[src/rtl/reg_bank_n_if.sv]
// rtl/reg_bank_n_if.sv - operate/read bundle for the parametrised register bank
interface reg_bank_n_if #(
    parameter int WIDTH = 8,
    parameter int AW    = 2
);
    logic             we;
    logic [2:0]       op;
    logic [AW-1:0]    waddr;
    logic [WIDTH-1:0] wdata;
    logic             sin;
    logic             snap;
    logic             restore;
    logic [AW-1:0]    raddr_a;
    logic [AW-1:0]    raddr_b;
    logic [WIDTH-1:0] rdata_a;
    logic [WIDTH-1:0] rdata_b;
    logic             cout;
    logic             err;

    modport master (
        output we, op, waddr, wdata, sin, snap, restore, raddr_a, raddr_b,
        input  rdata_a, rdata_b, cout, err
    );

    modport slave (
        input  we, op, waddr, wdata, sin, snap, restore, raddr_a, raddr_b,
        output rdata_a, rdata_b, cout, err
    );
endinterface

[src/rtl/reg_bank_n.sv]
// rtl/reg_bank_n.sv - NUM_REGS x WIDTH register bank with operate port, two read ports and shadow bank
module reg_bank_n #(
    parameter int               WIDTH     = 8,
    parameter int               NUM_REGS  = 4,
    parameter int               AW        = 2,
    parameter logic [WIDTH-1:0] RESET_VAL = '0
) (
    input  logic        clk,
    input  logic        rst,
    reg_bank_n_if.slave bus
);

    typedef enum logic [2:0] {
        OP_LOAD = 3'd0,
        OP_CLR  = 3'd1,
        OP_SHL  = 3'd2,
        OP_SHR  = 3'd3,
        OP_ROL  = 3'd4,
        OP_ROR  = 3'd5,
        OP_INC  = 3'd6,
        OP_DEC  = 3'd7
    } op_e;

    logic [WIDTH-1:0] live_q   [NUM_REGS];
    logic [WIDTH-1:0] live_d   [NUM_REGS];
    logic [WIDTH-1:0] shadow_q [NUM_REGS];
    logic [WIDTH-1:0] shadow_d [NUM_REGS];
    logic             cout_q, cout_d;
    logic             err_q, err_d;

    logic             in_range;
    logic [WIDTH-1:0] cur;
    logic [WIDTH-1:0] res;
    logic             res_c;
    logic [WIDTH-1:0] rdata_a_w;
    logic [WIDTH-1:0] rdata_b_w;

    // Read muxes: addresses without a live register read as zero.
    always_comb begin
        rdata_a_w = '0;
        rdata_b_w = '0;
        for (int i = 0; i < NUM_REGS; i++) begin
            if (bus.raddr_a == AW'(i)) rdata_a_w = live_q[i];
            if (bus.raddr_b == AW'(i)) rdata_b_w = live_q[i];
        end
    end

    assign bus.rdata_a = rdata_a_w;
    assign bus.rdata_b = rdata_b_w;
    assign bus.cout    = cout_q;
    assign bus.err     = err_q;

    // Target select: range check and current value of the addressed register.
    always_comb begin
        in_range = 1'b0;
        cur      = '0;
        for (int i = 0; i < NUM_REGS; i++) begin
            if (bus.waddr == AW'(i)) begin
                in_range = 1'b1;
                cur      = live_q[i];
            end
        end
    end

    // Operation datapath: new register value and carry/shift-out.
    always_comb begin
        res   = cur;
        res_c = 1'b0;
        case (op_e'(bus.op))
            OP_LOAD: begin res = bus.wdata;                     res_c = 1'b0;         end
            OP_CLR:  begin res = '0;                            res_c = 1'b0;         end
            OP_SHL:  begin res = {cur[WIDTH-2:0], bus.sin};     res_c = cur[WIDTH-1]; end
            OP_SHR:  begin res = {bus.sin, cur[WIDTH-1:1]};     res_c = cur[0];       end
            OP_ROL:  begin res = {cur[WIDTH-2:0], cur[WIDTH-1]}; res_c = cur[WIDTH-1]; end
            OP_ROR:  begin res = {cur[0], cur[WIDTH-1:1]};      res_c = cur[0];       end
            OP_INC:  begin res = cur + WIDTH'(1);               res_c = &cur;         end
            OP_DEC:  begin res = cur - WIDTH'(1);               res_c = ~|cur;        end
            default: begin res = cur;                           res_c = 1'b0;         end
        endcase
    end

    // Next state: restore wins over any op; snap always captures pre-edge live values.
    always_comb begin
        live_d   = live_q;
        shadow_d = shadow_q;
        cout_d   = cout_q;
        err_d    = bus.we & ~in_range;
        if (bus.snap) begin
            shadow_d = live_q;
        end
        if (bus.restore) begin
            live_d = shadow_q;
        end else if (bus.we && in_range) begin
            for (int i = 0; i < NUM_REGS; i++) begin
                if (bus.waddr == AW'(i)) live_d[i] = res;
            end
            cout_d = res_c;
        end
    end

    // State registers with immediate reset.
    always_ff @(posedge clk or posedge rst) begin
        if (rst) begin
            live_q   <= '{default: RESET_VAL};
            shadow_q <= '{default: '0};
            cout_q   <= 1'b0;
            err_q    <= 1'b0;
        end else begin
            live_q   <= live_d;
            shadow_q <= shadow_d;
            cout_q   <= cout_d;
            err_q    <= err_d;
        end
    end

endmodule

[src/flat_wrapper.sv]
// flat-port wrapper written by rule: the top's interface ports become plain ports
module reg_bank_n_flat 
#(
    parameter int               WIDTH     = 8,
    parameter int               NUM_REGS  = 4,
    parameter int               AW        = 2,
    parameter logic [WIDTH-1:0] RESET_VAL = '0
)
  (clk, rst, bus_we, bus_op, bus_waddr, bus_wdata, bus_sin, bus_snap, bus_restore, bus_raddr_a, bus_raddr_b, bus_rdata_a, bus_rdata_b, bus_cout, bus_err);
  reg_bank_n_if #(.WIDTH(WIDTH), .AW(AW)) bus_i ();
  input  logic clk;
  input  logic rst;
  input wire logic [$bits(bus_i.we)-1:0] bus_we;
  input wire logic [$bits(bus_i.op)-1:0] bus_op;
  input wire logic [$bits(bus_i.waddr)-1:0] bus_waddr;
  input wire logic [$bits(bus_i.wdata)-1:0] bus_wdata;
  input wire logic [$bits(bus_i.sin)-1:0] bus_sin;
  input wire logic [$bits(bus_i.snap)-1:0] bus_snap;
  input wire logic [$bits(bus_i.restore)-1:0] bus_restore;
  input wire logic [$bits(bus_i.raddr_a)-1:0] bus_raddr_a;
  input wire logic [$bits(bus_i.raddr_b)-1:0] bus_raddr_b;
  output wire logic [$bits(bus_i.rdata_a)-1:0] bus_rdata_a;
  output wire logic [$bits(bus_i.rdata_b)-1:0] bus_rdata_b;
  output wire logic [$bits(bus_i.cout)-1:0] bus_cout;
  output wire logic [$bits(bus_i.err)-1:0] bus_err;
  assign bus_i.we = bus_we;
  assign bus_i.op = bus_op;
  assign bus_i.waddr = bus_waddr;
  assign bus_i.wdata = bus_wdata;
  assign bus_i.sin = bus_sin;
  assign bus_i.snap = bus_snap;
  assign bus_i.restore = bus_restore;
  assign bus_i.raddr_a = bus_raddr_a;
  assign bus_i.raddr_b = bus_raddr_b;
  assign bus_rdata_a = bus_i.rdata_a;
  assign bus_rdata_b = bus_i.rdata_b;
  assign bus_cout = bus_i.cout;
  assign bus_err = bus_i.err;
  reg_bank_n #(.WIDTH(WIDTH), .NUM_REGS(NUM_REGS), .AW(AW), .RESET_VAL(RESET_VAL)) u_core (.clk(clk), .rst(rst), .bus(bus_i));
endmodule
[config.mk]
export PLATFORM = asap7
export DESIGN_NAME = reg_bank_n_flat
export DESIGN_NICKNAME = d
export VERILOG_FILES = /design/src/rtl/reg_bank_n_if.sv /design/src/rtl/reg_bank_n.sv /design/src/flat_wrapper.sv
export SDC_FILE = /design/constraint.sdc
export NUM_CORES = 1
export LEC_CHECK = 0
export ABC_AREA = 1
export ABC_CLOCK_PERIOD_IN_PS = 330
export BUFFER_PORTS_ARGS = -buffer_cell BUFx2_ASAP7_75t_R
export CORE_MARGIN = 1.5
export CORE_UTILIZATION = 40
export CORNER = TC
export CTS_CLUSTER_DIAMETER = 25
export DETAILED_ROUTE_END_ITERATION = 7
export HOLD_SLACK_MARGIN = 3.0
export PLACE_DENSITY = 0.72
export SYNTH_ARGS = -nofsm -noshare
export SYNTH_HDL_FRONTEND = slang
export SYNTH_SLANG_ARGS = --single-unit
[constraint.sdc]
# times in ps, capacitances in fF
create_clock -name clk -period 330 [get_ports clk]
set_input_delay 16.5 -clock clk [delete_from_list [all_inputs] [get_ports clk]]
set_output_delay 16.5 -clock clk [all_outputs]
set_load 1 [all_outputs]
* Word-level counts from Yosys, hierarchy flattened
Cells that the tools add are included.
** Storage, ports and cells
- Bits in registers :: 66
- Input port bits :: 23
- Output and inout port bits :: 18
- Word-level logic and storage cells :: 76
** Cells by class
- Add/sub/neg operators :: 2
- Eq/ne operators :: 16
- Muxes and demuxes :: 24
- Bitwise gates (word level) :: 3
- Reductions and logical operators :: 21
** Operators with widths (count)
- 8-bit 2-to-1 mux :: 16
- 32-bit 2-to-1 mux :: 2
- 8-bit case mux with 8 select lines :: 1
- 2-bit == test (second input constant) :: 6
- 3-bit == test (second input constant) :: 4
- 2-bit AND reduction :: 5
- 2-bit nonzero test :: 5
- 8-bit by 1-bit adder with 8-bit output (second input constant) :: 1
- 8-bit AND reduction :: 1
- 8-bit OR reduction :: 1
- 8-bit by 1-bit subtractor with 8-bit output (second input constant) :: 1
- 2-bit by 1-bit == test with 1-bit output (second input constant) :: 3
- 3-bit by 2-bit == test with 1-bit output (second input constant) :: 2
- 2-bit zero test :: 3
- 2-bit OR reduction :: 3
- 1-bit case mux with 5 select lines :: 1
- 1-bit 2-to-1 mux :: 4
- 3-bit by 1-bit == test with 1-bit output (second input constant) :: 1
- 3-bit zero test :: 1
- 1-bit NOT :: 2
- 1-bit bitwise AND :: 1
- 1-bit logical AND :: 1
- 1-bit zero test :: 1

* Logic depth before layout (Yosys ltp)
Gate-level depths: netlist of the first run.
- Word-level depth :: 10
- Depth in mapped cells :: 13
- Mapped depth without buffers :: 13

* Least setup slack after synthesis of the first run
No wires, ideal clock.
- Path kind :: register to register
- From :: reg u_core.live_q[0] (netlist name)
- To :: reg u_core.live_q[17] (netlist name)
- Setup time :: 28.3 ps
- Data arrival time :: 304.4 ps
- Required time :: 301.7 ps
- Slack :: -2.8 ps
- Cell stages (with the launch flop) :: 10
- Path buffers :: 0
- Clock period less this slack :: 332.8 ps
- Cells stage by stage :: DFFASRHQNx1 > INVx1 > NAND2x1 > AND2x2 > NAND2x2 > FAx1 > OR3x1 > OA21x2 > AO221x1 > OAI21x1
** On the way
- Longest elaborated chain between the ends :: 6
- Elaborated cells on any way between the ends :: 7
- Those cells by class :: add/sub: 2; mux: 5
** RTL lines
- from (decl) :: line reg_bank_n.sv:24 : logic [WIDTH-1:0] live_q [NUM_REGS];
- from (signal assigned) :: line reg_bank_n.sv:109 : live_q <= live_d;
- 8-bit 2-to-1 mux (*) :: line reg_bank_n.sv:58 : if (bus.waddr == AW'(i)) begin
- 8-bit by 1-bit subtractor with 8-bit output / 8-bit by 1-bit adder with 8-bit output (equally long branches) :: line reg_bank_n.sv:77, reg_bank_n.sv:76
- 8-bit case mux with 8 select lines (*) :: line reg_bank_n.sv:69 : case (op_e'(bus.op))
- 8-bit 2-to-1 mux (*) :: line reg_bank_n.sv:95 : if (bus.waddr == AW'(i)) live_d[i] = res;
- 32-bit 2-to-1 mux (*) :: line reg_bank_n.sv:93 : end else if (bus.we && in_range) begin
- 32-bit 2-to-1 mux (*) :: line reg_bank_n.sv:91 : if (bus.restore) begin
Every way passes the cells marked *; elsewhere a longest branch is shown, timed or not. The select of a mux whose other input is x is not followed.
A chain may end at the register's enable or synchronous reset.

* Final worst setup path of the first run
- From :: reg u_core.live_q[1] (netlist name)
- To :: reg u_core.live_q[5] (netlist name)
Same word-level chain as after synthesis.

==> metrics.md, run 1 <==
| Metric | Value |
|---|---|
| Status | complete, no violations |
| Post-synth top flop | DFFASRHQNx1 |
| Setup ws final | 9.75 ps |
| Top Family by Delay on Critical Path | compound AO/OA/AOI/OAI gates |
| First-pass GRT wire length | 2780 um |
| 1st-pass router iterations | 4 |
| Area Overhead vs Synth | 21.8% |
| GR Util M3 | 16.8% |
| Final hold vios | 0 |
| Netlist Area Pre-Place | 70.6 um2 |
| Largest net degree at the start of global routing | 65 |
| Util after Layout | 50.2% |
| Share of layout cells above drive strength 1 | 28.5% |
| Vias post-DR | 5878 |
| Slew margin rel. | 50.8% |
| Reg2reg end | u_core.live_q[5]$_DFFE_PP0P_ |
| WP data arrival | about 360 ps |
| Clock power frac | between 10% and 20% |
| R2R Setup Slk | 10 ps |
| Power density cells | 11400 nW/um2 |
| Hold Startpoint | bus_wdata[1] |
| WP data required | 372 ps |
| Fmax achieved | 3.12 GHz |
| HP Class | in2reg |
| Port Buffers | 39 |
| Worst slew pin tran | 157 ps |
| Top cells by area, synth | DFFASRHQNx1 35%, AOI22x1 11%, OAI21x1 9.9% |
| Worst Skew | around 5.2 ps |
| WL M2 | 632 um |
| Core ar. | ~170 um2 |
| Post-synth top area cell | DFFASRHQNx1 |
| End of the worst hold path | u_core.live_q[9]$_DFFE_PP0P_ |
| Clock transition at the registers of the reported paths | around 24 ps |
| Nets | 735 |
| Comb power frac | between 40% and 50% |
| Yosys warns | 1 |
| Most frequent CP cell | OAI21x1 |
| Maximum clock path buffer count | 2 |
| DR WL M3 | 885 um |
| #FFs+latches synth | 65 |
| Syn_area_per_cell | between 0.1 and 0.15 um2 |
| Initial DRC count | 138 |
| Routed Antenna Nets | 0 |
| # H-tree levels | 3 |
| GR Util All Layers | 8.23% |
| CTS buffer count | 9 |
| Buf/Inv on CP | 2 |
| Worst R2R Path Depth | 11 |
| Post-synth top area share | 34.9% |
| Crit path kind | reg2reg |
| RSZ-0062 raised after global routing | true |
| Worst hold path depth | 4 |
| DP Wirelength | about 1300 um |
| Die area | 265 um2 |
| Total Routed Length | about 1800 um |
| M4 usage | under 10% |
| Cell with the most instances after synthesis | INVx1 |
| Synthesized instance count | 547 |
| Ys async rst share | 100% |
| CP endpoint kind | register |
| Internal power | 0.574 mW |
| Worst setup SP type | register |
| CTS tree | done |
| Sink Count | 65 |
| Pleak | 58.4 nW |
| Worst-path cell chain | INVx1, AOI22x1, NAND2x2, BUFx3, AOI21x1, OAI21x1, NAND2x2, AO21x1, AOI21x1, OAI21x1, OAI21x1 |
| Final hold slack | 10.2 ps |
| Max-slew violations | 0 |
| M4 routed WL | about 210 um |
| Die height | 16.3 um |
| Seq/Total Area, Yosys | between 30% and 40% |
| Seq pwr share | between 30 and 40% |
| M2 GRT Util | between 10% and 20% |
| Final setup viols | 0 |
| DRC violations left | 0 |
| Vias in the first global route | 5346 |
| Gr busiest metal | M2 |
| GP Congestion | between 0.6 and 0.7 |
| Placed Cells | a little under 800 |
| N_diodes | 0 |
| Reg2reg start | u_core.live_q[1]$_DFFE_PP0P_ |
| Critical path's slowest cell | DFFASRHQNx1 |
| Vias/cell | 7.24 |
| Period minus WS final | 320 ps |
| Avg WL per Cell | 2.17 um |
| Starting Density | 41.2% |
| Sw frac | about two fifths |
| # rows | 48 |
| Period utilization | 97.0% |
| Synth cell types | 33 |
| Final Non-Filler Cells | 812 |
| NetSw | 0.406 mW |
| Commonest cells in the netlist | 94 x INVx1, 65 x DFFASRHQNx1, 60 x OAI21x1 |
| Worst-path fanout max | 6 |
| Max incr delay on CP | 70 ps |
| CTS root buf | BUFx4 |
| I/O pins | 41 |
| Die W | 16.3 um |
| GRT overflow | 0 |
| Pre-CTS setup slack | -3.72 ps |
| Worst-Skew Late Latency | 65 ps |
| Worst VDD drop | 3.14 mV |
| Total of max-cap violations | 0 |
[worst register-to-register path, stage by stage, from the launching register on]
cell	delay, ps
DFFASRHQNx1	70
INVx1	22
AOI22x1	21
NAND2x2	19
BUFx3	28
AOI21x1	15
OAI21x1	27
NAND2x2	16
AO21x1	25
AOI21x1	14
OAI21x1	24
OAI21x1	19
[power by group through the flow]
stage / clock [mW] / combinational, mW / sequential [mW]
finish: 0.185 / 0.471 / 0.325
global route: 0.194 / 0.491 / 0.328
CTS: 0.186 / 0.461 / 0.324
detailed placement: 0 / 0.458 / 0.330
global placement: 0 / 0.452 / 0.328
floorplan: 0 / 0.321 / 0.329
[through the flow]
step,TNS [ps],power [mW],area (um2)
after floorplan,0,0.651,73.4
after global placement,0,0.780,82.7
after detailed placement,-12.5,0.787,82.7
after CTS,0,0.971,85.3
after global routing,0,1.01,86.0
final,0,0.980,86.0
[registers in the layout, indices dropped and copies added, names as in the netlist]
register         flops
u_core.live_q       32
u_core.shadow_q     32
u_core.bus.cout      1
[metal layers]
metal / vias up / share of wire (%)
M3: 445 / 50
M7: - / 0
M2: 3270 / 36
M1: 2116 / -
M6: 0 / 0
M4: 47 / 12
M5: 0 / 2.2
[cell usage in the layout (no fill, tap or decap), types with 2 or more instances in the layout]
master       count
NOR2x2           2
NAND2x1         28
AO221x1          4
NAND3x1          5
BUFx4            9
TIEHIx1         65
AND3x1          10
XOR2x2           7
DFFASRHQNx1     65
BUFx6f           8
OA22x2           4
AOI21x1         14
INVx1           88
BUFx2           49
OAI22x1          3
AND2x2           7
OAI21x1         60
NOR2x1          43
INVx3            3
OA21x2          33
NAND2x2          6
BUFx3           60
OR3x1           15
INVx2            7
AOI22x1         52
AO21x1          53
BUFx10           2
[cell type report]
class                   count  area [um2]
fillers                   910        85.4
clock inverters             4       0.583
clock buffers              12        1.50
repair buffers            117        9.99
inverters                  97        4.40
multi-input cells         355        39.2
tie cells                  66        2.89
well taps                  96        2.80
flip-flops and latches     65        24.6
[timing repair]
item / CTS / global route
setup buffers: 0 / 4
setup endpoints to repair: 0 / 22
hold endpoints to repair: 49 / 9
gates resized for setup: 0 / 6
hold buffers: 7 / 3
[how the worst max path moves through the flow]
| stage | startpoint | endpoint | cells after the start |
|---|---|---|---|
| 4_1_cts | u_core.live_q[8]$_DFFE_PP0P_ | u_core.live_q[25]$_DFFE_PP0P_ | 9 |
| 3_5_place_dp | bus_waddr[1] | u_core.live_q[9]$_DFFE_PP0P_ | 11 |
| 2_1_floorplan | u_core.live_q[0]$_DFFE_PP0P_ | u_core.live_q[17]$_DFFE_PP0P_ | 9 |
| 6_report | u_core.live_q[1]$_DFFE_PP0P_ | u_core.live_q[5]$_DFFE_PP0P_ | 11 |
| 5_1_grt | u_core.live_q[1]$_DFFE_PP0P_ | u_core.live_q[5]$_DFFE_PP0P_ | 11 |
| 3_3_place_gp | bus_waddr[1] | u_core.live_q[9]$_DFFE_PP0P_ | 11 |
[cell families after synthesis]
kind of cell               after synthesis  synth area share [%]
AOI/OAI and AO/OA                      228                  37.6
xor gates and xnor gates                 7                  1.59
adders and majority gates                1                 0.289
buffers and inverters                  125                  9.54
DFF                                     65                  34.9
other                                    2                 0.124
and+or+nand+nor                        119                  16.0
Power figures use the tool's default switching activity.
==> inputs of run 2 (changes only) <==
--- a/config.mk
+++ b/config.mk
@@ -14,7 +14,7 @@
 export CTS_CLUSTER_DIAMETER = 25
 export DETAILED_ROUTE_END_ITERATION = 7
 export HOLD_SLACK_MARGIN = 3.0
-export PLACE_DENSITY = 0.72
+export PLACE_DENSITY = 0.68
 export SYNTH_ARGS = -nofsm -noshare
 export SYNTH_HDL_FRONTEND = slang
 export SYNTH_SLANG_ARGS = --single-unit
==> metrics.md, run 2 (same netlist as run 1, synthesis figures left out) <==
| Metric | Value |
|---|---|
| CTS buffer count | 9 (unchanged) |
| Starting Density | 41.2% (unchanged) |
| Worst hold path depth | 4 (unchanged) |
| Crit path kind | reg2reg (unchanged) |
| Die area | 265 um2 (unchanged) |
| Worst-path fanout max | 4 (was 6) |
| Worst slew pin tran | 154 ps (was 157 ps) |
| Reg2reg start | u_core.live_q[8]$_DFFE_PP0P_ (was u_core.live_q[1]$_DFFE_PP0P_) |
| End of the worst hold path | u_core.live_q[7]$_DFFE_PP0P_ (was u_core.live_q[9]$_DFFE_PP0P_) |
| Initial DRC count | 149 (was 138) |
| Max incr delay on CP | 64 ps (was 70 ps) |
| Critical path's slowest cell | DFFASRHQNx1 (unchanged) |
| Status | complete, no violations (unchanged) |
| GP Congestion | 0.567 (was 0.620) |
| Worst VDD drop | 3.26 mV (was 3.14 mV) |
| Buf/Inv on CP | 1 (was 2) |
| Period minus WS final | 325 ps (was 320 ps) |
| Worst-Skew Late Latency | 63 ps (was 65 ps) |
| HP Class | in2reg (unchanged) |
| Avg WL per Cell | 2.18 um (was 2.17 um) |
| Clock transition at the registers of the reported paths | 22 ps (was 24 ps) |
| Die W | 16.3 um (unchanged) |
| Reg2reg end | u_core.live_q[4]$_DFFE_PP0P_ (was u_core.live_q[5]$_DFFE_PP0P_) |
| Hold Startpoint | bus_wdata[7] (was bus_wdata[1]) |
| Core ar. | 171 um2 (unchanged) |
| DR WL M3 | 838 um (was 885 um) |
| Filler instances | 888 (was 910) |
| Max-slew violations | 0 (unchanged) |
| Multi-input logic area | 39.2 um2 (about the same) |
| # H-tree levels | 3 (unchanged) |
| Worst setup SP type | register (unchanged) |
| Share of layout cells above drive strength 1 | 26.5% (was 28.5%) |
| Slew margin rel. | 51.8% (was 50.8%) |
| Final Cell Area | 84.2 um2 (was 86.0 um2) |
| Worst R2R Path Depth | 11 (unchanged) |
| Most frequent cells in the layout | 89 x INVx1, 65 x DFFASRHQNx1, 65 x TIEHIx1 (was 88 x INVx1, 65 x DFFASRHQNx1, 65 x TIEHIx1) |
| Port Buffers | 39 (unchanged) |
| GR Util All Layers | 7.97% (was 8.23%) |
| CTS tree | done (unchanged) |
| DP Wirelength | 1330 um (was 1340 um) |
| R2R Setup Slk | 5 ps (was 10 ps) |
| Storage element area | 24.6 um2 (unchanged) |
| Sink Count | 65 (unchanged) |
| I/O pins | 41 (unchanged) |
| Total Routed Length | 1730 um (was 1760 um) |
| WP data arrival | 367 ps (was 363 ps) |
| DRC violations left | 0 (unchanged) |
| 1st-pass router iterations | 4 (unchanged) |
| GRT overflow | 0 (unchanged) |
| Worst Skew | 4.75 ps (was 5.24 ps) |
| WL M2 | 665 um (was 632 um) |
| First-pass GRT wire length | 2700 um (was 2780 um) |
| Total of max-cap violations | 0 (unchanged) |
| Area Overhead vs Synth | 19.2% (was 21.8%) |
| Placed cell areas | 81.8 um2 (was 82.7 um2) |
| WP data required | 373 ps (was 372 ps) |
| CP endpoint kind | register (unchanged) |
| N_diodes | 0 (unchanged) |
| Nets | 719 (was 735) |
| Routed Antenna Nets | 0 (unchanged) |
| Power density cells | 11300 nW/um2 (was 11400 nW/um2) |
| Final setup viols | 0 (unchanged) |
| Top Family by Delay on Critical Path | compound AO/OA/AOI/OAI gates (unchanged) |
| Vias post-DR | 5707 (was 5878) |
| Final hold vios | 0 (unchanged) |
| RSZ-0062 raised after global routing | true (unchanged) |
| Commonest non-fill, non-tap cell in the layout | INVx1 (unchanged) |
| Maximum clock path buffer count | 2 (unchanged) |
| Largest net degree at the start of global routing | 65 (unchanged) |
| Pleak | 56.5 nW (was 58.4 nW) |
| Vias/cell | 7.18 (was 7.24) |
| Fmax achieved | 3.08 GHz (was 3.12 GHz) |
| # rows | 48 (unchanged) |
| M4 routed WL | 201 um (was 208 um) |
| Vias in the first global route | 5096 (was 5346) |
| Period utilization | 98.4% (was 97.0%) |
| Die height | 16.3 um (unchanged) |
| Worst-path cell chain | INVx1, NAND2x1, AND2x2, NAND2x2, FAx1, AOI21x1, NAND2x1, AO21x1, AOI21x1, OAI21x1, OAI21x1 (was INVx1, AOI22x1, NAND2x2, BUFx3, AOI21x1, OAI21x1, NAND2x2, AO21x1, AOI21x1, OAI21x1, OAI21x1) |
| CTS root buf | BUFx4 (unchanged) |
| Final hold slack | 3.21 ps (was 10.2 ps) |
run 2: worst max-delay path by stage:
stage                                              from  cells after the start  slack [ps]                             to
final                      u_core.live_q[8]$_DFFE_PP0P_                     11           5   u_core.live_q[4]$_DFFE_PP0P_
after CTS                 u_core.live_q[11]$_DFFE_PP0P_                     12           7  u_core.live_q[22]$_DFFE_PP0P_
after floorplan            u_core.live_q[0]$_DFFE_PP0P_                      9           3  u_core.live_q[17]$_DFFE_PP0P_
after global routing       u_core.live_q[0]$_DFFE_PP0P_                     11          -3   u_core.live_q[4]$_DFFE_PP0P_
after detailed placement                   bus_waddr[0]                     13          -5  u_core.live_q[15]$_DFFE_PP0P_
after global placement                     bus_waddr[0]                     12         0.7  u_core.live_q[12]$_DFFE_PP0P_
run 2: stage by stage:
stage | util [%] | power (mW) | TNS, ps | setup slack, ps | cells
final | 49.1 | 0.949 | 0 | 5.34 | 795
after global routing | 49.1 | 0.980 | -13.6 | -2.90 | 795
after CTS | 48.9 | 0.942 | 0 | 6.91 | 791
after detailed placement | 47.7 | 0.770 | -17.6 | -5.04 | 773
after global placement | 47.7 | 0.765 | 0 | 0.682 | 773
after floorplan | - | 0.651 | 0 | 2.78 | 611
run 2: routing by layer:
metal  vias up  share of wire [%]  GRT usage, %
M1        2083                  -             -
M7           -                  0             0
M3         398                 48          15.6
M5           0                1.6          1.49
M4          26                 12          1.96
M2        3200                 38          19.6
M6           0                  0             0
run 2: final cells by class:
class | instances | share of cell area (%)
Multi-Input combinational cell | 355 | 46.5
Sequential cell | 65 | 29.3
Timing Repair Buffer | 101 | 10.2
Inverter | 97 | 5.21
Tie cell | 66 | 3.43
Tap cell | 96 | 3.33
Clock buffer | 14 | 1.96
Clock inverter | 1 | 0.104
run 2: report_power, final:
| part | internal [mW] | total, mW | switching, mW | leakage [nW] |
|---|---|---|---|---|
| Sequential | 0.275 | 0.328 | 0.0531 | 10.9 |
| Combinational | 0.194 | 0.446 | 0.252 | 43.5 |
| Clock | 0.0915 | 0.175 | 0.0838 | 2.17 |
run 2: tightest hold or removal path: stages:
cell	delay [ps]
BUFx2	15
OA21x2	23
OAI21x1	15
OAI21x1	12
run 2: timing repair:
item	CTS	global route
endpoints found under the hold margin	35	3
resized for setup	0	4
endpoints found under the setup margin	0	23
hold buffers	3	1
setup buffers	0	3
==> inputs of run 3 (changes only) <==
--- a/config.mk
+++ b/config.mk
@@ -6,7 +6,7 @@
 export NUM_CORES = 1
 export LEC_CHECK = 0
 export ABC_AREA = 1
-export ABC_CLOCK_PERIOD_IN_PS = 330
+export ABC_CLOCK_PERIOD_IN_PS = 270
 export BUFFER_PORTS_ARGS = -buffer_cell BUFx2_ASAP7_75t_R
 export CORE_MARGIN = 1.5
 export CORE_UTILIZATION = 40
==> constraint.sdc (replaced) <==
# times in ps, capacitances in fF
create_clock -name clk -period 270 [get_ports clk]
set_input_delay 13.5 -clock clk [delete_from_list [all_inputs] [get_ports clk]]
set_output_delay 13.5 -clock clk [all_outputs]
set_load 1 [all_outputs]
==> metrics.md, run 3 (same netlist as run 1, synthesis figures left out) <==
| Metric | Value |
|---|---|
| Pleak | 65.7 nW (was 56.5 nW) |
| GR Util All Layers | 8.18% (was 7.97%) |
| Worst-Skew Late Latency | 64 ps (was 63 ps) |
| Starting Density | 41.2% (unchanged) |
| Sw frac | 39.5% (was 40.9%) |
| Internal power | 0.758 mW (was 0.560 mW) |
| Power density cells | 13700 nW/um2 (was 11300 nW/um2) |
| Total of max-cap violations | 0 (unchanged) |
| Commonest non-fill, non-tap cell in the layout | BUFx3 (was INVx1) |
| Fmax achieved | 3.20 GHz (was 3.08 GHz) |
| Slew margin rel. | 57.9% (was 51.8%) |
| Reg2reg start | u_core.live_q[0]$_DFFE_PP0P_ (was u_core.live_q[8]$_DFFE_PP0P_) |
| Max incr delay on CP | 66 ps (was 64 ps) |
| WP data required | 314 ps (was 373 ps) |
| Seq pwr share | 31.2% (was 34.6%) |
| Worst Skew | 3.97 ps (was 4.75 ps) |
| Clock power frac | 17.0% (was 18.5%) |
| DRC violations left | 0 (unchanged) |
| Avg WL per Cell | 2.05 um (was 2.18 um) |
| Most frequent cells in the layout | 120 x BUFx3, 84 x INVx1, 65 x DFFASRHQNx1, 65 x TIEHIx1, 60 x OAI21x1 (was 89 x INVx1, 65 x DFFASRHQNx1, 65 x TIEHIx1) |
| Vias in the first global route | 5429 (was 5096) |
| Status | finished with violations (was complete, no violations) |
| Final setup viols | 29 (was 0) |
| First-pass GRT wire length | 2760 um (was 2700 um) |
| # H-tree levels | 3 (unchanged) |
| Routed Antenna Nets | 0 (unchanged) |
| # rows | 48 (unchanged) |
| Share of layout cells above drive strength 1 | 34.6% (was 26.5%) |
| Pre-CTS setup slack | -59.2 ps (was -5.04 ps) |
| Core ar. | 171 um2 (unchanged) |
| CP endpoint kind | register (unchanged) |
| RSZ-0062 raised after global routing | true (unchanged) |
| Placed cell areas | 87.1 um2 (was 81.8 um2) |
| Hold Startpoint | bus_wdata[1] (was bus_wdata[7]) |
| Largest net degree at the start of global routing | 41 (was 65) |
| Final hold vios | 0 (unchanged) |
| Die height | 16.3 um (unchanged) |
| Worst slew pin tran | 135 ps (was 154 ps) |
| Setup ws final | -42.7 ps (was 5.34 ps) |
| Worst setup SP type | register (unchanged) |
| Vias post-DR | 5969 (was 5707) |
| Crit path kind | reg2reg (unchanged) |
| CTS buffer count | 9 (unchanged) |
| NetSw | 0.495 mW (was 0.388 mW) |
| Maximum clock path buffer count | 2 (unchanged) |
| N_diodes | 0 (unchanged) |
| Total Routed Length | 1780 um (was 1730 um) |
| Vias/cell | 6.85 (was 7.18) |
| Die W | 16.3 um (unchanged) |
| I/O pins | 41 (unchanged) |
| Area Overhead vs Synth | 29.1% (was 19.2%) |
| Initial DRC count | 144 (was 149) |
| Final Cell Area | 91.2 um2 (was 84.2 um2) |
| Worst VDD drop | 3.23 mV (was 3.26 mV) |
| Sink Count | 65 (unchanged) |
| Period utilization | 116% (was 98.4%) |
| Comb power frac | 51.8% (was 47.0%) |
| Critical path's slowest cell | DFFASRHQNx1 (unchanged) |
| Clock transition at the registers of the reported paths | 21 ps (was 22 ps) |
| DP Wirelength | 1410 um (was 1330 um) |
| Total negative setup slack | -1030 ps (was 0 ps) |
| Violated checks | setup timing |
| Buf/Inv on CP | 1 (unchanged) |
| CTS tree | done (unchanged) |
| WP data arrival | 357 ps (was 367 ps) |
| Max-slew violations | 0 (unchanged) |
| HP Class | in2reg (unchanged) |
| GP Congestion | 0.581 (was 0.567) |
| Filler instances | 889 (was 888) |
| Critical Path Start | u_core.live_q[0]$_DFFE_PP0P_ (was u_core.live_q[8]$_DFFE_PP0P_) |
| Worst-path fanout max | 4 (unchanged) |
| Period minus WS final | 313 ps (was 325 ps) |
| GRT overflow | 0 (unchanged) |
| Util after Layout | 53.2% (was 49.1%) |
| Worst-path cell chain | INVx2, NAND2x1, AND2x2, NAND2x2, FAx1, OR3x1, OA21x2, AO221x2, OAI21x1 (was INVx1, NAND2x1, AND2x2, NAND2x2, FAx1, AOI21x1, NAND2x1, AO21x1, AOI21x1, OAI21x1, OAI21x1) |
| Die area | 265 um2 (unchanged) |
| Nets | 795 (was 719) |
| Top Family by Delay on Critical Path | simple AND/OR/NAND/NOR gates (was compound AO/OA/AOI/OAI gates) |
| CTS root buf | BUFx4 (unchanged) |
| Port Buffers | 39 (unchanged) |
| 1st-pass router iterations | 4 (unchanged) |
-- run 3: final cells by class --
| cell class | instances | area (um2) | share of cell area (%) |
|---|---|---|---|
| Multi-Input combinational cell | 355 | 39.2 | 43.1 |
| Sequential cell | 65 | 24.6 | 27.0 |
| Timing Repair Buffer | 177 | 15.4 | 16.9 |
| Inverter | 97 | 4.46 | 4.89 |
| Tie cell | 66 | 2.89 | 3.17 |
| Tap cell | 96 | 2.80 | 3.07 |
| Clock buffer | 14 | 1.65 | 1.81 |
| Clock inverter | 1 | 0.0875 | 0.0960 |
-- run 3: per-layer routing --
layer | wire length [um] | part of all wire, % | track usage, %
M7 | 0 | 0 | 0
M5 | 23 | 1.3 | 1.38
M4 | 225 | 13 | 2.88
M3 | 871 | 49 | 16.4
M2 | 660 | 37 | 19.0
M6 | 0 | 0 | 0
-- run 3: what timing repair did --
action / in CTS / in global routing
cloned: 0 / 0
setup buffers: 10 / 10
gates resized for setup: 2 / 4
hold buffers: 10 / 0
setup endpoints to repair: 29 / 32
pin swaps: 13 / 25
hold endpoints to repair: 54 / 0
-- run 3: power groups by stage --
stage	Clock (mW)	Sequential, mW	Combinational [mW]
after floorplan	0	0.404	0.394
after global placement	0	0.398	0.605
after detailed placement	0	0.399	0.612
after CTS	0.214	0.391	0.635
after global routing	0.225	0.395	0.678
final	0.213	0.391	0.649
-- run 3: worst paths after layout --
kind                                                    to  slack [ps]  depth (start not counted)
max in group asynchronous     u_core.live_q[5]$_DFFE_PP0P_         164                          5
hold reg to reg                u_core.bus.cout$_DFFE_PP0P_          72                          2
setup reg to reg              u_core.live_q[9]$_DFFE_PP0P_         -43                          9
hold / removal                u_core.live_q[1]$_DFFE_PP0P_           7                          4
min in group asynchronous  u_core.shadow_q[10]$_DFFE_PP0P_          11                          4
setup / recovery              u_core.live_q[9]$_DFFE_PP0P_         -43                          9
-- run 3: through the flow --
step | cells | hold slack [ps] | power [mW]
floorplan | 611 | 41.4 | 0.798
global placement | 830 | 46.8 | 1.00
detailed placement | 830 | 47.2 | 1.01
CTS | 865 | 5.35 | 1.24
global route | 871 | 4.94 | 1.30
finish | 871 | 6.84 | 1.25
-- run 3: worst register-to-register path, stage by stage, from the launching register on --
cell and delay (ps):
DFFASRHQNx1 66, INVx2 13, NAND2x1 15, AND2x2 25, NAND2x2 13, FAx1 55, OR3x1 33, OA21x2 18
AO221x2 42, OAI21x1 16
